**src/rtl/phase_pkg.sv**
```systemverilog
// Shared phase constants, FSM state type and phase decode helper.
// Used by phase_gen; the optional PHASE_GEN_STEP_EN build lives in phase_gen.
package phase_pkg;

    localparam int PHASE_W = 5;
    localparam int F_IDX   = 0;
    localparam int R_IDX   = 1;
    localparam int X_IDX   = 2;
    localparam int M_IDX   = 3;
    localparam int W_IDX   = 4;

    typedef enum logic [2:0] {
        FWAIT,
        F,
        R,
        X,
        M,
        W,
        HALT,
        FAULT
    } state_t;

    function automatic logic [PHASE_W-1:0] phase_of(input state_t s);
        logic [PHASE_W-1:0] p;
        p = '0;
        case (s)
            F:       p[F_IDX] = 1'b1;
            R:       p[R_IDX] = 1'b1;
            X:       p[X_IDX] = 1'b1;
            M:       p[M_IDX] = 1'b1;
            W:       p[W_IDX] = 1'b1;
            default: p = '0;
        endcase
        return p;
    endfunction

endpackage

```
**src/rtl/phase_gen_wait_timer.sv**
```systemverilog
// Handshake wait counter shared by the fetch and data-access waits.
// Ports: clk, rst, clear (entry to a wait), tick (waiting), done (ack), expired.
module wait_timer #(
    parameter int TIMEOUT = 255
) (
    input  logic clk,
    input  logic rst,
    input  logic clear,
    input  logic tick,
    input  logic done,
    output logic expired
);

    localparam int CW = (TIMEOUT < 2) ? 1 : $clog2(TIMEOUT);
    localparam logic [CW-1:0] LAST =
        (TIMEOUT > 0) ? CW'(TIMEOUT - 1) : '0;

    logic [CW-1:0] cnt;

    always_ff @(posedge clk) begin
        if (rst || clear) begin
            cnt <= '0;
        end else if (tick && !done) begin
            cnt <= cnt + 1'b1;
        end
    end

    // An ack on the last allowed cycle suppresses expiry.
    assign expired = (TIMEOUT > 0) && tick && !done && (cnt == LAST);

endmodule

```
**src/rtl/phase_gen.sv**
```systemverilog
// Five-phase instruction sequencer with fetch/data handshakes and timeout.
// Ports: clk, rst, phase, imem_req/ack, dmem_req/ack, mem_op, halt_in, run,
// halted, fault, instr_count; step_mode/step when PHASE_GEN_STEP_EN is defined.
module phase_gen
    import phase_pkg::*;
#(
    parameter int TIMEOUT = 255,
    parameter int CNT_W   = 32
) (
    input  logic               clk,
    input  logic               rst,
    output logic [PHASE_W-1:0] phase,
    output logic               imem_req,
    input  logic               imem_ack,
    output logic               dmem_req,
    input  logic               dmem_ack,
    input  logic               mem_op,
    input  logic               halt_in,
    input  logic               run,
`ifdef PHASE_GEN_STEP_EN
    input  logic               step_mode,
    input  logic               step,
`endif
    output logic               halted,
    output logic               fault,
    output logic [CNT_W-1:0]   instr_count
);

    state_t state;
    state_t state_n;
    logic   mem_op_q;
    logic   tick;
    logic   done;
    logic   clear;
    logic   expired;
    logic   go_halt;
    logic   wake;

`ifdef PHASE_GEN_STEP_EN
    assign go_halt = halt_in || step_mode;
    assign wake    = run || step;
`else
    assign go_halt = halt_in;
    assign wake    = run;
`endif

    // Acks only count while the matching request is up.
    assign tick = (state == FWAIT) || ((state == M) && mem_op_q);
    assign done = ((state == FWAIT) && imem_ack)
               || ((state == M) && mem_op_q && dmem_ack);

    assign clear = (state_n != state)
                && ((state_n == FWAIT) || (state_n == M));

    wait_timer #(
        .TIMEOUT(TIMEOUT)
    ) u_timer (
        .clk    (clk),
        .rst    (rst),
        .clear  (clear),
        .tick   (tick),
        .done   (done),
        .expired(expired)
    );

    always_ff @(posedge clk) begin
        if (rst) begin
            state       <= FWAIT;
            mem_op_q    <= 1'b0;
            instr_count <= '0;
        end else begin
            state <= state_n;
            if (state == X) begin
                mem_op_q <= mem_op;
            end
            if (state == W) begin
                instr_count <= instr_count + 1'b1;
            end
        end
    end

    always_comb begin
        state_n = state;
        unique case (state)
            FWAIT: begin
                if (imem_ack) begin
                    state_n = F;
                end else if (expired) begin
                    state_n = FAULT;
                end
            end
            F: state_n = R;
            R: state_n = X;
            X: state_n = M;
            M: begin
                if (!mem_op_q || dmem_ack) begin
                    state_n = W;
                end else if (expired) begin
                    state_n = FAULT;
                end
            end
            W:     state_n = go_halt ? HALT : FWAIT;
            HALT:  state_n = wake ? FWAIT : HALT;
            FAULT: state_n = FAULT;
            default: state_n = FWAIT;
        endcase
    end

    assign phase    = phase_of(state);
    assign imem_req = (state == FWAIT);
    assign dmem_req = (state == M) && mem_op_q;
    assign halted   = (state == HALT);
    assign fault    = (state == FAULT);

endmodule

```
**config.mk**
```make
export PLATFORM = asap7
export DESIGN_NAME = phase_gen
export DESIGN_NICKNAME = d
export VERILOG_FILES = /design/src/rtl/phase_pkg.sv /design/src/rtl/phase_gen_wait_timer.sv /design/src/rtl/phase_gen.sv
export SDC_FILE = /design/constraint.sdc
export NUM_CORES = 1
export LEC_CHECK = 0
export BUFFER_PORTS_ARGS = -buffer_cell BUFx2_ASAP7_75t_R
export CAP_MARGIN = 20
export CORE_UTILIZATION = 51
export CORNER = BC
export DETAILED_ROUTE_END_ITERATION = 16
export PLACE_DENSITY = 0.78
export SETUP_SLACK_MARGIN = 15.0
export SLEW_MARGIN = 30
export SYNTH_ARGS = -nofsm -noshare
export SYNTH_HDL_FRONTEND = slang
export SYNTH_SLANG_ARGS = --single-unit
```
**constraint.sdc**
```tcl
# times in ps, capacitances in fF
create_clock -name clk -period 215 [get_ports clk]
set_input_delay 21.5 -clock clk [delete_from_list [all_inputs] [get_ports clk]]
set_output_delay 21.5 -clock clk [all_outputs]
set_load 0.5 [all_outputs]
```
; Yosys cells after proc, flatten, opt, wreduce, memory -nomap -nowiden
; Cells that the tools add are included.
[totals]
register_bits = 44
inputBits = 7
out_inout_bits = 41
wordCells = 42
[op_classes]
n_addsub = 2
n_eq_ne = 10
mux = 11
n_reduce_logical = 15
[ops]
columns = operator, n
row1 = "adder 32 x 1 -> 32 bit, second input constant", 1
row2 = one-hot mux 3 bit (8 select lines), 1
row3 = "== test 3 bit, second input constant", 5
row4 = two-way mux 3 bit, 5
row5 = "adder 8 x 1 -> 8 bit, second input constant", 1
row6 = "== test 8 bit, second input constant", 1
row7 = "== test 3 x 2 -> 1 bit, second input constant", 2
row8 = logical AND 1 bit, 6
row9 = zero test 3 bit, 2
row10 = logical OR 1 bit, 5
row11 = two-way mux 1 bit, 5
row12 = "== test 3 x 1 -> 1 bit, second input constant", 1
row13 = inequality test 3 bit, 1
row14 = zero test 1 bit, 2

; Longest topological paths before layout
; Gate-level depths: netlist of the first run.
[logic_depth]
word_depth = 14
depth_mapped = 7
depth_no_buf = 5

; Hierarchy
; A second synthesis of the first run with hierarchy kept.
[unflattened]
cells_unflattened = 272
hier_area_um2 = 34.205
[by_module_without_submodules]
columns = module, n_inst, cells_each, area_per_inst_um2, seq_area_each_um2
row1 = phase_gen, 1, 234, 28.883, 10.498
row2 = wait_timer, 1, 38, 5.322, 2.333

; Worst setup path after synthesis of the first run
; OpenSTA, ideal clock, no wires.
[synth_path]
path_kind = reg2reg
startpoint = reg instr_count[16]
endpoint = reg instr_count[31]
setup_time_ps = 15.2
t_arrival_ps = 195.1
path_slack_ps = 4.7
path_stages_with_launch = 7
path_buffers = 1
period_less_slack_ps = 210.3
path_cell_list = DFFHQNx1 -> OR5x1 -> OR3x1 -> OR5x1 -> BUFx6f -> OAI21x1 -> AND3x2
[synth_via]
elab_chain_len = 1
[synth_lines]
columns = item, line_no
row1 = from (decl), phase_gen.sv:26  ; output logic [CNT_W-1:0] instr_count
row2 = from (signal assigned), phase_gen.sv:77  ; instr_count <= instr_count + 1'b1;
row3 = adder 32 x 1 -> 32 bit, phase_gen.sv:77
; Every way passes these cells.
; A chain may end at the register's enable or synchronous reset.

; Final worst setup path of the first run
[layout_path]
startpoint = reg instr_count[19]
endpoint = reg instr_count[28]
; The elaborated chain is that of the path after synthesis.

==> run summary, run 1 <==
Outcome -> finished clean
Vias -> 2636
Core Area -> 63.0 µm²
Clk Latency, worst-skew pair -> 41 ps
RSZ-0062 raised after global routing -> yes
Via count of the first global-routing pass -> 2407
Critical Path AT -> 233 ps
M4 wire len -> 55 µm
Post-route cell area -> 42.2 µm²
PD cells -> 14400 mW/mm²
Diodes inserted -> 0
Initial Util -> 53.1%
Routability Congestion -> 0.549
Number of max-cap violations -> 0
Mapped cell area -> 33.4 µm²
Die H -> 10.1 µm
Peak supply drop -> 4.13 mV
Post-Synthesis Net Count -> 280
CTS tree -> done
Commonest non-fill, non-tap cell in the layout -> BUFx2
Count of cell types in the netlist -> 26
Wire per inst -> 1.54 µm
Hold Fails Final Rpt -> 0
Critical Path Source Type -> register
Largest family of logic cells by synthesized area -> simple AND/OR/NAND/NOR gates
Top Ports -> 48
Drt first-iter violations -> 48
Num rows -> 29
Final setup vio count -> 0
Post-synth top area cell -> DFFHQNx1
Comb pwr share -> 12.8%
Placed cell area -> 39.5 µm²
CTS clk-pin slew, worst paths -> 30 ps
Largest cells by area after synthesis -> DFFHQNx1, OR3x1, OAI21x1
Most frequent cells in the layout -> BUFx2, DFFHQNx1, INVx1, BUFx3, OR3x1
DRT Pass-1 Iters -> 4
Mean post-synth cell area -> 0.123 µm²
Setup TNS Final -> 0 ps
Mapped Cells -> 273
Input/output buffers -> 47
First-pass GRT wire length -> 1010 µm
Total global routing overflow -> 0
Util after Layout -> 67.0%
Clk_skew -> 4.15 ps
Critical path data required time -> 244 ps
Worst slew margin -> 79.7%
Die ar. -> 102 µm²
Yosys Warn Count -> 1
CP endpoint kind -> register
Fmax -> 4900 MHz
Pin count of the biggest net entering global routing -> 26
Post-DP HPWL -> 459 µm
GRT Util Overall -> 7.57%
Clk sinks -> 44
Sequential fraction of the synthesis area -> 38.4%
Chip width -> 10.1 µm
FF+latch count, synth -> 44
Residual DRC -> 0
Compound-Gate Fraction of Synth Area -> 15.6%
H-tree level count -> 2
Area share of the largest cell type after synthesis -> 38.4%
Total Wirelength -> 634 µm
Internal power -> 0.460 mW
Xor/xnor share of the synthesized area -> 4.36%
Net Sw Power -> 0.147 mW
Clk network pwr share -> 34.4%
Layout cell share with drive strength beyond 1 -> 39.0%
M2 WL -> 252 µm
Critical path type -> reg2reg
Min Clock Period, post-route -> 204 ps
Fin. max-slew vios -> 0
Leakage -> 29.4 nW
Slew @ Worst Pin -> 64.9 ps
Via/cell ratio -> 6.40
Fin crit share -> 94.9%
Hold Path Class -> in2reg
Root Driver -> BUFx2
CP Max Fanout -> 10
Post-route ant nets -> 0
Inserted Clock Buffers -> 5
Max Root-Sink Buffers -> 2
Sequential fraction of design power -> 52.8%
Final-stage net count -> 360
Post-synthesis simple-gate area fraction -> 32.6%
Area grow syn2layout -> 26.2%
Switching share of power -> 24.3%
Area share of fa/ha/maj cells after synthesis -> 0%
WL M3 -> 300 µm
-- worst max-delay path: stages (launching register included) --
cell and delay [ps]:
DFFHQNx1 42, OR5x1 39, OR3x1 23, OR5x1 35, BUFx6f 19, OR3x1 23, AOI21x1 9
-- worst paths after layout --
check / from / endpoint / slack [ps] / depth (start not counted)
hold reg to reg: instr_count[21] / instr_count[21] / 40 / 1
setup reg to reg: instr_count[19] / instr_count[28] / 11 / 6
hold / removal: rst / instr_count[26] / 4 / 2
setup / recovery: instr_count[19] / instr_count[28] / 11 / 6
-- sequential cells by signal, indices dropped and copies added (netlist names) --
register,count
instr_count,32
state,3
mem_op_q,1
u_timer.cnt,8
-- cell families (layout without fill, tap and decap cells) --
logic type,after synthesis,in the layout
flops,44,44
compound gates,47,47
simple gates,118,118
buf+inv,55,136
xor+xnor,9,9
-- metal layers --
metal  up-vias  share of wire, %  track usage (%)
M1        1088                 -                -
M2        1393                40             16.9
M3         128                47             14.4
M4          27               8.7             2.92
M5           0               4.1             2.79
M6           0                 0                0
M7           -                 0                0
-- area by class of cell --
class | count | area (µm²)
Fill cell | 346 | 20.8
Multi-Input combinational cell | 174 | 17.7
Sequential cell | 44 | 12.8
Timing Repair Buffer | 87 | 7.14
Inverter | 41 | 1.84
Tap cell | 58 | 1.69
Clock buffer | 8 | 0.948
-- repair_timing --
action / CTS / global route
gates resized for setup: 1 / 5
gates cloned: 1 / 0
setup buffers: 2 / 12
pin swaps: 2 / 6
hold buffers: 1 / 0
endpoints found under the hold margin: 1 / 0
endpoints found under the setup margin: 13 / 22
-- power by group through the flow --
stage / Clock, mW / Sequential, mW / Combinational, mW
floorplan: 0 / 0.330 / 0.0463
global placement: 0 / 0.333 / 0.0612
detailed placement: 0 / 0.333 / 0.0614
CTS: 0.209 / 0.320 / 0.0651
global route: 0.218 / 0.321 / 0.0803
finish: 0.209 / 0.321 / 0.0775
-- cell usage after synthesis, drive strengths merged --
master,number
XOR2,1
NAND2,13
BUF,14
AOI21,9
OA21,4
OR4,9
AND3,24
NOR3,1
DFFHQN,44
OAI21,19
AO22,1
OR5,10
AND5,1
OR2,10
AO21,8
INV,41
AND4,2
NOR2,7
OR3,32
XNOR2,8
AND2,9
OA211,6
-- stage by stage --
| step | cells | worst slack [ps] | hold slack, ps | power (mW) |
|---|---|---|---|---|
| detailed placement | 388 | 8.76 | 39.4 | 0.394 |
| CTS | 400 | 8.28 | 2.83 | 0.595 |
| floorplan | 273 | 5.07 | 32.6 | 0.377 |
| global placement | 388 | 12.5 | 38.8 | 0.394 |
| finish | 412 | 10.9 | 3.51 | 0.607 |
| global route | 412 | 7.66 | 2.26 | 0.619 |
(Power assumes the default switching activity.)
==> run 2: changes to the inputs <==
--- a/config.mk
+++ b/config.mk
@@ -7,10 +7,11 @@
 export LEC_CHECK = 0
 export BUFFER_PORTS_ARGS = -buffer_cell BUFx2_ASAP7_75t_R
 export CAP_MARGIN = 20
-export CORE_UTILIZATION = 51
+export CORE_UTILIZATION = 55
 export CORNER = BC
 export DETAILED_ROUTE_END_ITERATION = 16
-export PLACE_DENSITY = 0.78
+export MAX_ROUTING_LAYER = M5
+export PLACE_DENSITY = 0.8
 export SETUP_SLACK_MARGIN = 15.0
 export SLEW_MARGIN = 30
 export SYNTH_ARGS = -nofsm -noshare
==> constraint.sdc (replaced) <==
# times in ps, capacitances in fF
create_clock -name clk -period 242 [get_ports clk]
set_input_delay 24.2 -clock clk [delete_from_list [all_inputs] [get_ports clk]]
set_output_delay 24.2 -clock clk [all_outputs]
set_load 0.5 [all_outputs]
==> run summary, run 2 (synthesis gave the netlist of run 1 again) <==
Outcome -> finished clean
Final setup vio count -> 0
Net Sw Power -> 0.126 mW
Routability Congestion -> 0.573
Area grow syn2layout -> 18.4%
Internal power -> 0.397 mW
Post-route ant nets -> 0
Commonest non-fill, non-tap cell in the layout -> BUFx2
Slowest cell on crit path -> DFFHQNx1
Fillers -> 342
Pin count of the biggest net entering global routing -> 26
Num rows -> 28
Root Driver -> BUFx2
CP endpoint kind -> register
Hold Path Class -> in2reg
Delay-heaviest family, CP -> simple AND/OR/NAND/NOR gates
Most frequent cells in the layout -> BUFx2, DFFHQNx1, INVx1, OR3x1, AND3x1
Min Clock Period, post-route -> 223 ps
Clk sinks -> 44
Clk_skew -> 3.61 ps
Critical path type -> reg2reg
Worst slew margin -> 78.8%
Placed cells -> 376
Peak supply drop -> 4.23 mV
Slew @ Worst Pin -> 67.7 ps
Hold Crit Depth -> 2
Setup TNS Final -> 0 ps
Hold Fails Final Rpt -> 0
Top reg by flops -> instr_count
CP max stage delay -> 48 ps
Clk network pwr share -> 35.5%
Input/output buffers -> 47
Vias -> 2522
Core Area -> 58.4 µm²
CTS tree -> done
GRT Util Overall -> 10.1%
Fin crit share -> 92.2%
Number of max-cap violations -> 0
Worst-case reg-to-reg path depth -> 6
Fin. max-slew vios -> 0
Wire per inst -> 1.52 µm
Critical Path Source Type -> register
Residual DRC -> 0
Initial Util -> 57.3%
Die H -> 9.80 µm
Non-Filler Instances -> 386
Die ar. -> 96.0 µm²
Clk Latency, worst-skew pair -> 40 ps
CP Max Fanout -> 20
Area occupied by multi-input gates -> 17.6 µm²
Diodes inserted -> 0
First-pass GRT wire length -> 1000 µm
PD cells -> 13200 mW/mm²
Top Ports -> 48
Sequential fraction of design power -> 54.2%
Register area -> 12.8 µm²
CTS clk-pin slew, worst paths -> 31 ps
Final-stage net count -> 336
Cell Chain, Critical Path -> OR5x1 > OR3x1 > OR5x1 > BUFx5 > OR3x1 > AOI21x1
Max Root-Sink Buffers -> 2
Leakage -> 25.7 nW
Critical path data required time -> 271 ps
Post-DP HPWL -> 446 µm
Via/cell ratio -> 6.53
DRT Pass-1 Iters -> 4
Chip width -> 9.80 µm
Inserted Clock Buffers -> 5
Number of cells on the critical path -> 6
Max reg flops -> 32
Total global routing overflow -> 0
Fmax -> 4480 MHz
Switching share of power -> 24.1%
Via count of the first global-routing pass -> 2355
Largest registers -> instr_count (32), u_timer.cnt (8), state (3)
Layout cell share with drive strength beyond 1 -> 33.0%
Drt first-iter violations -> 64
Total Wirelength -> 588 µm
Buf/Inv on CP -> 1
H-tree level count -> 2
Critical Path AT -> 252 ps
RSZ-0062 raised after global routing -> no
Comb pwr share -> 10.3%
[run 2: stage by stage]
stage               cell area (µm²)  utilization (%)  total power, mW  setup WS [ps]  hold WS (ps)
floorplan                      33.4                -            0.334           31.7          35.3
global route                   39.6             67.8            0.533           15.9          5.54
detailed placement             38.5             65.9            0.348           21.1          39.4
finish                         39.6             67.8            0.523           18.9          5.38
global placement               38.5             65.9            0.348           23.4          39.5
CTS                            39.4             67.5            0.522           15.8          1.61
[run 2: cell type report]
| class | instances | area share (%) |
|---|---|---|
| Sequential cell | 44 | 32.4 |
| Tap cell | 56 | 4.12 |
| Clock buffer | 8 | 2.39 |
| Timing Repair Buffer | 63 | 12.2 |
| Multi-Input combinational cell | 174 | 44.3 |
| Inverter | 41 | 4.53 |
[run 2: routing by layer]
layer / vias to the layer above / share of wire, % / routed length [µm] / GRT usage [%]
M1: 1040 / - / - / -
M2: 1329 / 43 / 253 / 17.3
M3: 122 / 48 / 283 / 15.8
M4: 31 / 5.3 / 31 / 1.97
M5: 0 / 3.4 / 20 / 2.49
M6: 0 / 0 / 0 / -
M7: - / 0 / 0 / -
[run 2: what timing repair did]
| action | 4_1_cts | 5_1_grt |
|---|---|---|
| hold endpoints to repair | 0 | 1 |
| resized for setup | 0 | 2 |
| setup buffers | 0 | 1 |
| setup endpoints to repair | 0 | 7 |
| hold buffers | 0 | 1 |
[run 2: final timing paths]
path                                       from         endpoint  slack, ps
worst max-delay path            instr_count[17]  instr_count[26]         19
worst min-delay path                        rst  instr_count[26]          5
worst max register to register  instr_count[17]  instr_count[26]         19
worst min register to register  instr_count[21]  instr_count[21]         41
[run 2: power by group through the flow]
stage | sequential (mW) | clock (mW) | combinational, mW
floorplan | 0.294 | 0 | 0.0405
global placement | 0.294 | 0 | 0.0537
detailed placement | 0.294 | 0 | 0.0537
CTS | 0.283 | 0.185 | 0.0538
global route | 0.284 | 0.193 | 0.0567
finish | 0.283 | 0.186 | 0.0541
==> run 3: changes to the inputs <==
--- a/config.mk
+++ b/config.mk
@@ -10,7 +10,6 @@
 export CORE_UTILIZATION = 55
 export CORNER = BC
 export DETAILED_ROUTE_END_ITERATION = 16
-export MAX_ROUTING_LAYER = M5
 export PLACE_DENSITY = 0.8
 export SETUP_SLACK_MARGIN = 15.0
 export SLEW_MARGIN = 30
==> run summary, run 3 (synthesis gave the netlist of run 1 again) <==
Placed cells -> 376
Residual DRC -> 0
Fin crit share -> 90.9%
Peak supply drop -> 3.26 mV
Number of max-cap violations -> 0
Initial Util -> 57.3%
Clk Latency, worst-skew pair -> 41 ps
Inserted Clock Buffers -> 5
Most frequent cells in the layout -> BUFx2, DFFHQNx1, INVx1, OR3x1, AND3x1
Setup TNS Final -> 0 ps
CTS tree -> done
Vias -> 2508
Wire per inst -> 1.51 µm
Total power draw -> 0.468 mW
Non-Filler Instances -> 386
Final-stage net count -> 336
Total Wirelength -> 584 µm
Cell Chain, Critical Path -> OR5x1 > OR3x1 > OR5x1 > BUFx5 > OR3x1 > AOI21x1
Post-route cell area -> 39.2 µm²
H-tree level count -> 2
Clk sinks -> 44
Max Root-Sink Buffers -> 2
Die H -> 9.80 µm
Commonest non-fill, non-tap cell in the layout -> BUFx2
Layout cell share with drive strength beyond 1 -> 33.0%
First-pass GRT wire length -> 1000 µm
Input/output buffers -> 47
Critical Path AT -> 250 ps
Leakage -> 25.3 nW
CP max stage delay -> 48 ps
Fin. max-slew vios -> 0
Routability Congestion -> 0.533
Area grow syn2layout -> 17.3%
Top reg by flops -> instr_count
Post-route ant nets -> 0
Hold Path Class -> in2reg
Hold Fails Final Rpt -> 0
Clk_skew -> 3.65 ps
Pin count of the biggest net entering global routing -> 26
CP endpoint kind -> register
Final setup vio count -> 0
Outcome -> finished clean
Critical path data required time -> 272 ps
Drt first-iter violations -> 50
DRT Pass-1 Iters -> 3
RSZ-0062 raised after global routing -> no
Root Driver -> BUFx2
Top Ports -> 48
PD cells -> 11900 mW/mm²
Placed cell area -> 38.5 µm²
Fmax -> 4550 MHz
Largest registers -> instr_count (32), u_timer.cnt (8), state (3)
Slew @ Worst Pin -> 64.7 ps
Total global routing overflow -> 0
CP Max Fanout -> 20
Critical path type -> reg2reg
Via count of the first global-routing pass -> 2365
Post-DP HPWL -> 452 µm
Num rows -> 28
Min Clock Period, post-route -> 220 ps
Fillers -> 343
Worst slew margin -> 79.8%
Chip width -> 9.80 µm
Die ar. -> 96.0 µm²
CTS clk-pin slew, worst paths -> 32 ps
Diodes inserted -> 0
GRT Util Overall -> 7.82%
Slowest cell on crit path -> DFFHQNx1
Via/cell ratio -> 6.50
Core Area -> 58.4 µm²
Max reg flops -> 32
Critical Path Source Type -> register
==> run 3: repair_timing <==
action,4_1_cts,5_1_grt
hold buffers,0,1
setup buffers,0,1
setup endpoints to repair,0,8
endpoints found under the hold margin,0,1
gates resized for setup,0,2
==> run 3: path summary, 6_finish.rpt <==
check	slack, ps	cells after the start	from	endpoint
setup / recovery	22	6	instr_count[17]	instr_count[26]
hold / removal	5	2	rst	instr_count[26]
hold reg to reg	41	1	instr_count[21]	instr_count[21]
setup reg to reg	22	6	instr_count[17]	instr_count[26]
==> run 3: final cells by class <==
type                       instances  area, µm²  area share, %
timing repair buffer              63       4.84           12.3
tap                               56       1.63           4.16
multi-input combinational        174       17.6           44.7
inverter                          41       1.79           4.57
clock buffer                       5      0.365          0.929
sequential                        44       12.8           32.7
clock inverter                     3      0.219          0.557
==> run 3: report_power, final <==
part | internal (mW) | switching, mW
Clock | 0.0355 | 0.0949
Sequential | 0.279 | 0.00451
Combinational | 0.0241 | 0.0303
==> run 3: per-stage QoR <==
step	utilization [%]	hold slack (ps)	setup slack (ps)
final	67.2	5.00	22.0
after global routing	67.2	3.58	15.0
after CTS	66.9	0.277	16.1
after detailed placement	65.9	39.7	20.9
after global placement	65.9	39.5	23.6
after floorplan	-	35.3	31.7
==> run 3: routing by layer <==
layer  global-route usage (%)  wire (µm)
M5                       2.58         18
M7                          0          0
M2                       17.0        232
M3                       15.7        289
M4                       2.68         44
M6                          0          0
==> run 3: worst max-delay path, delay by kind of cell (launching register included) <==
kind / cells / cell delay, ps
buffers and inverters: 1 / 27
AND/OR/NAND/NOR: 4 / 121
AO/OA/AOI/OAI: 1 / 9
flip-flops: 1 / 48
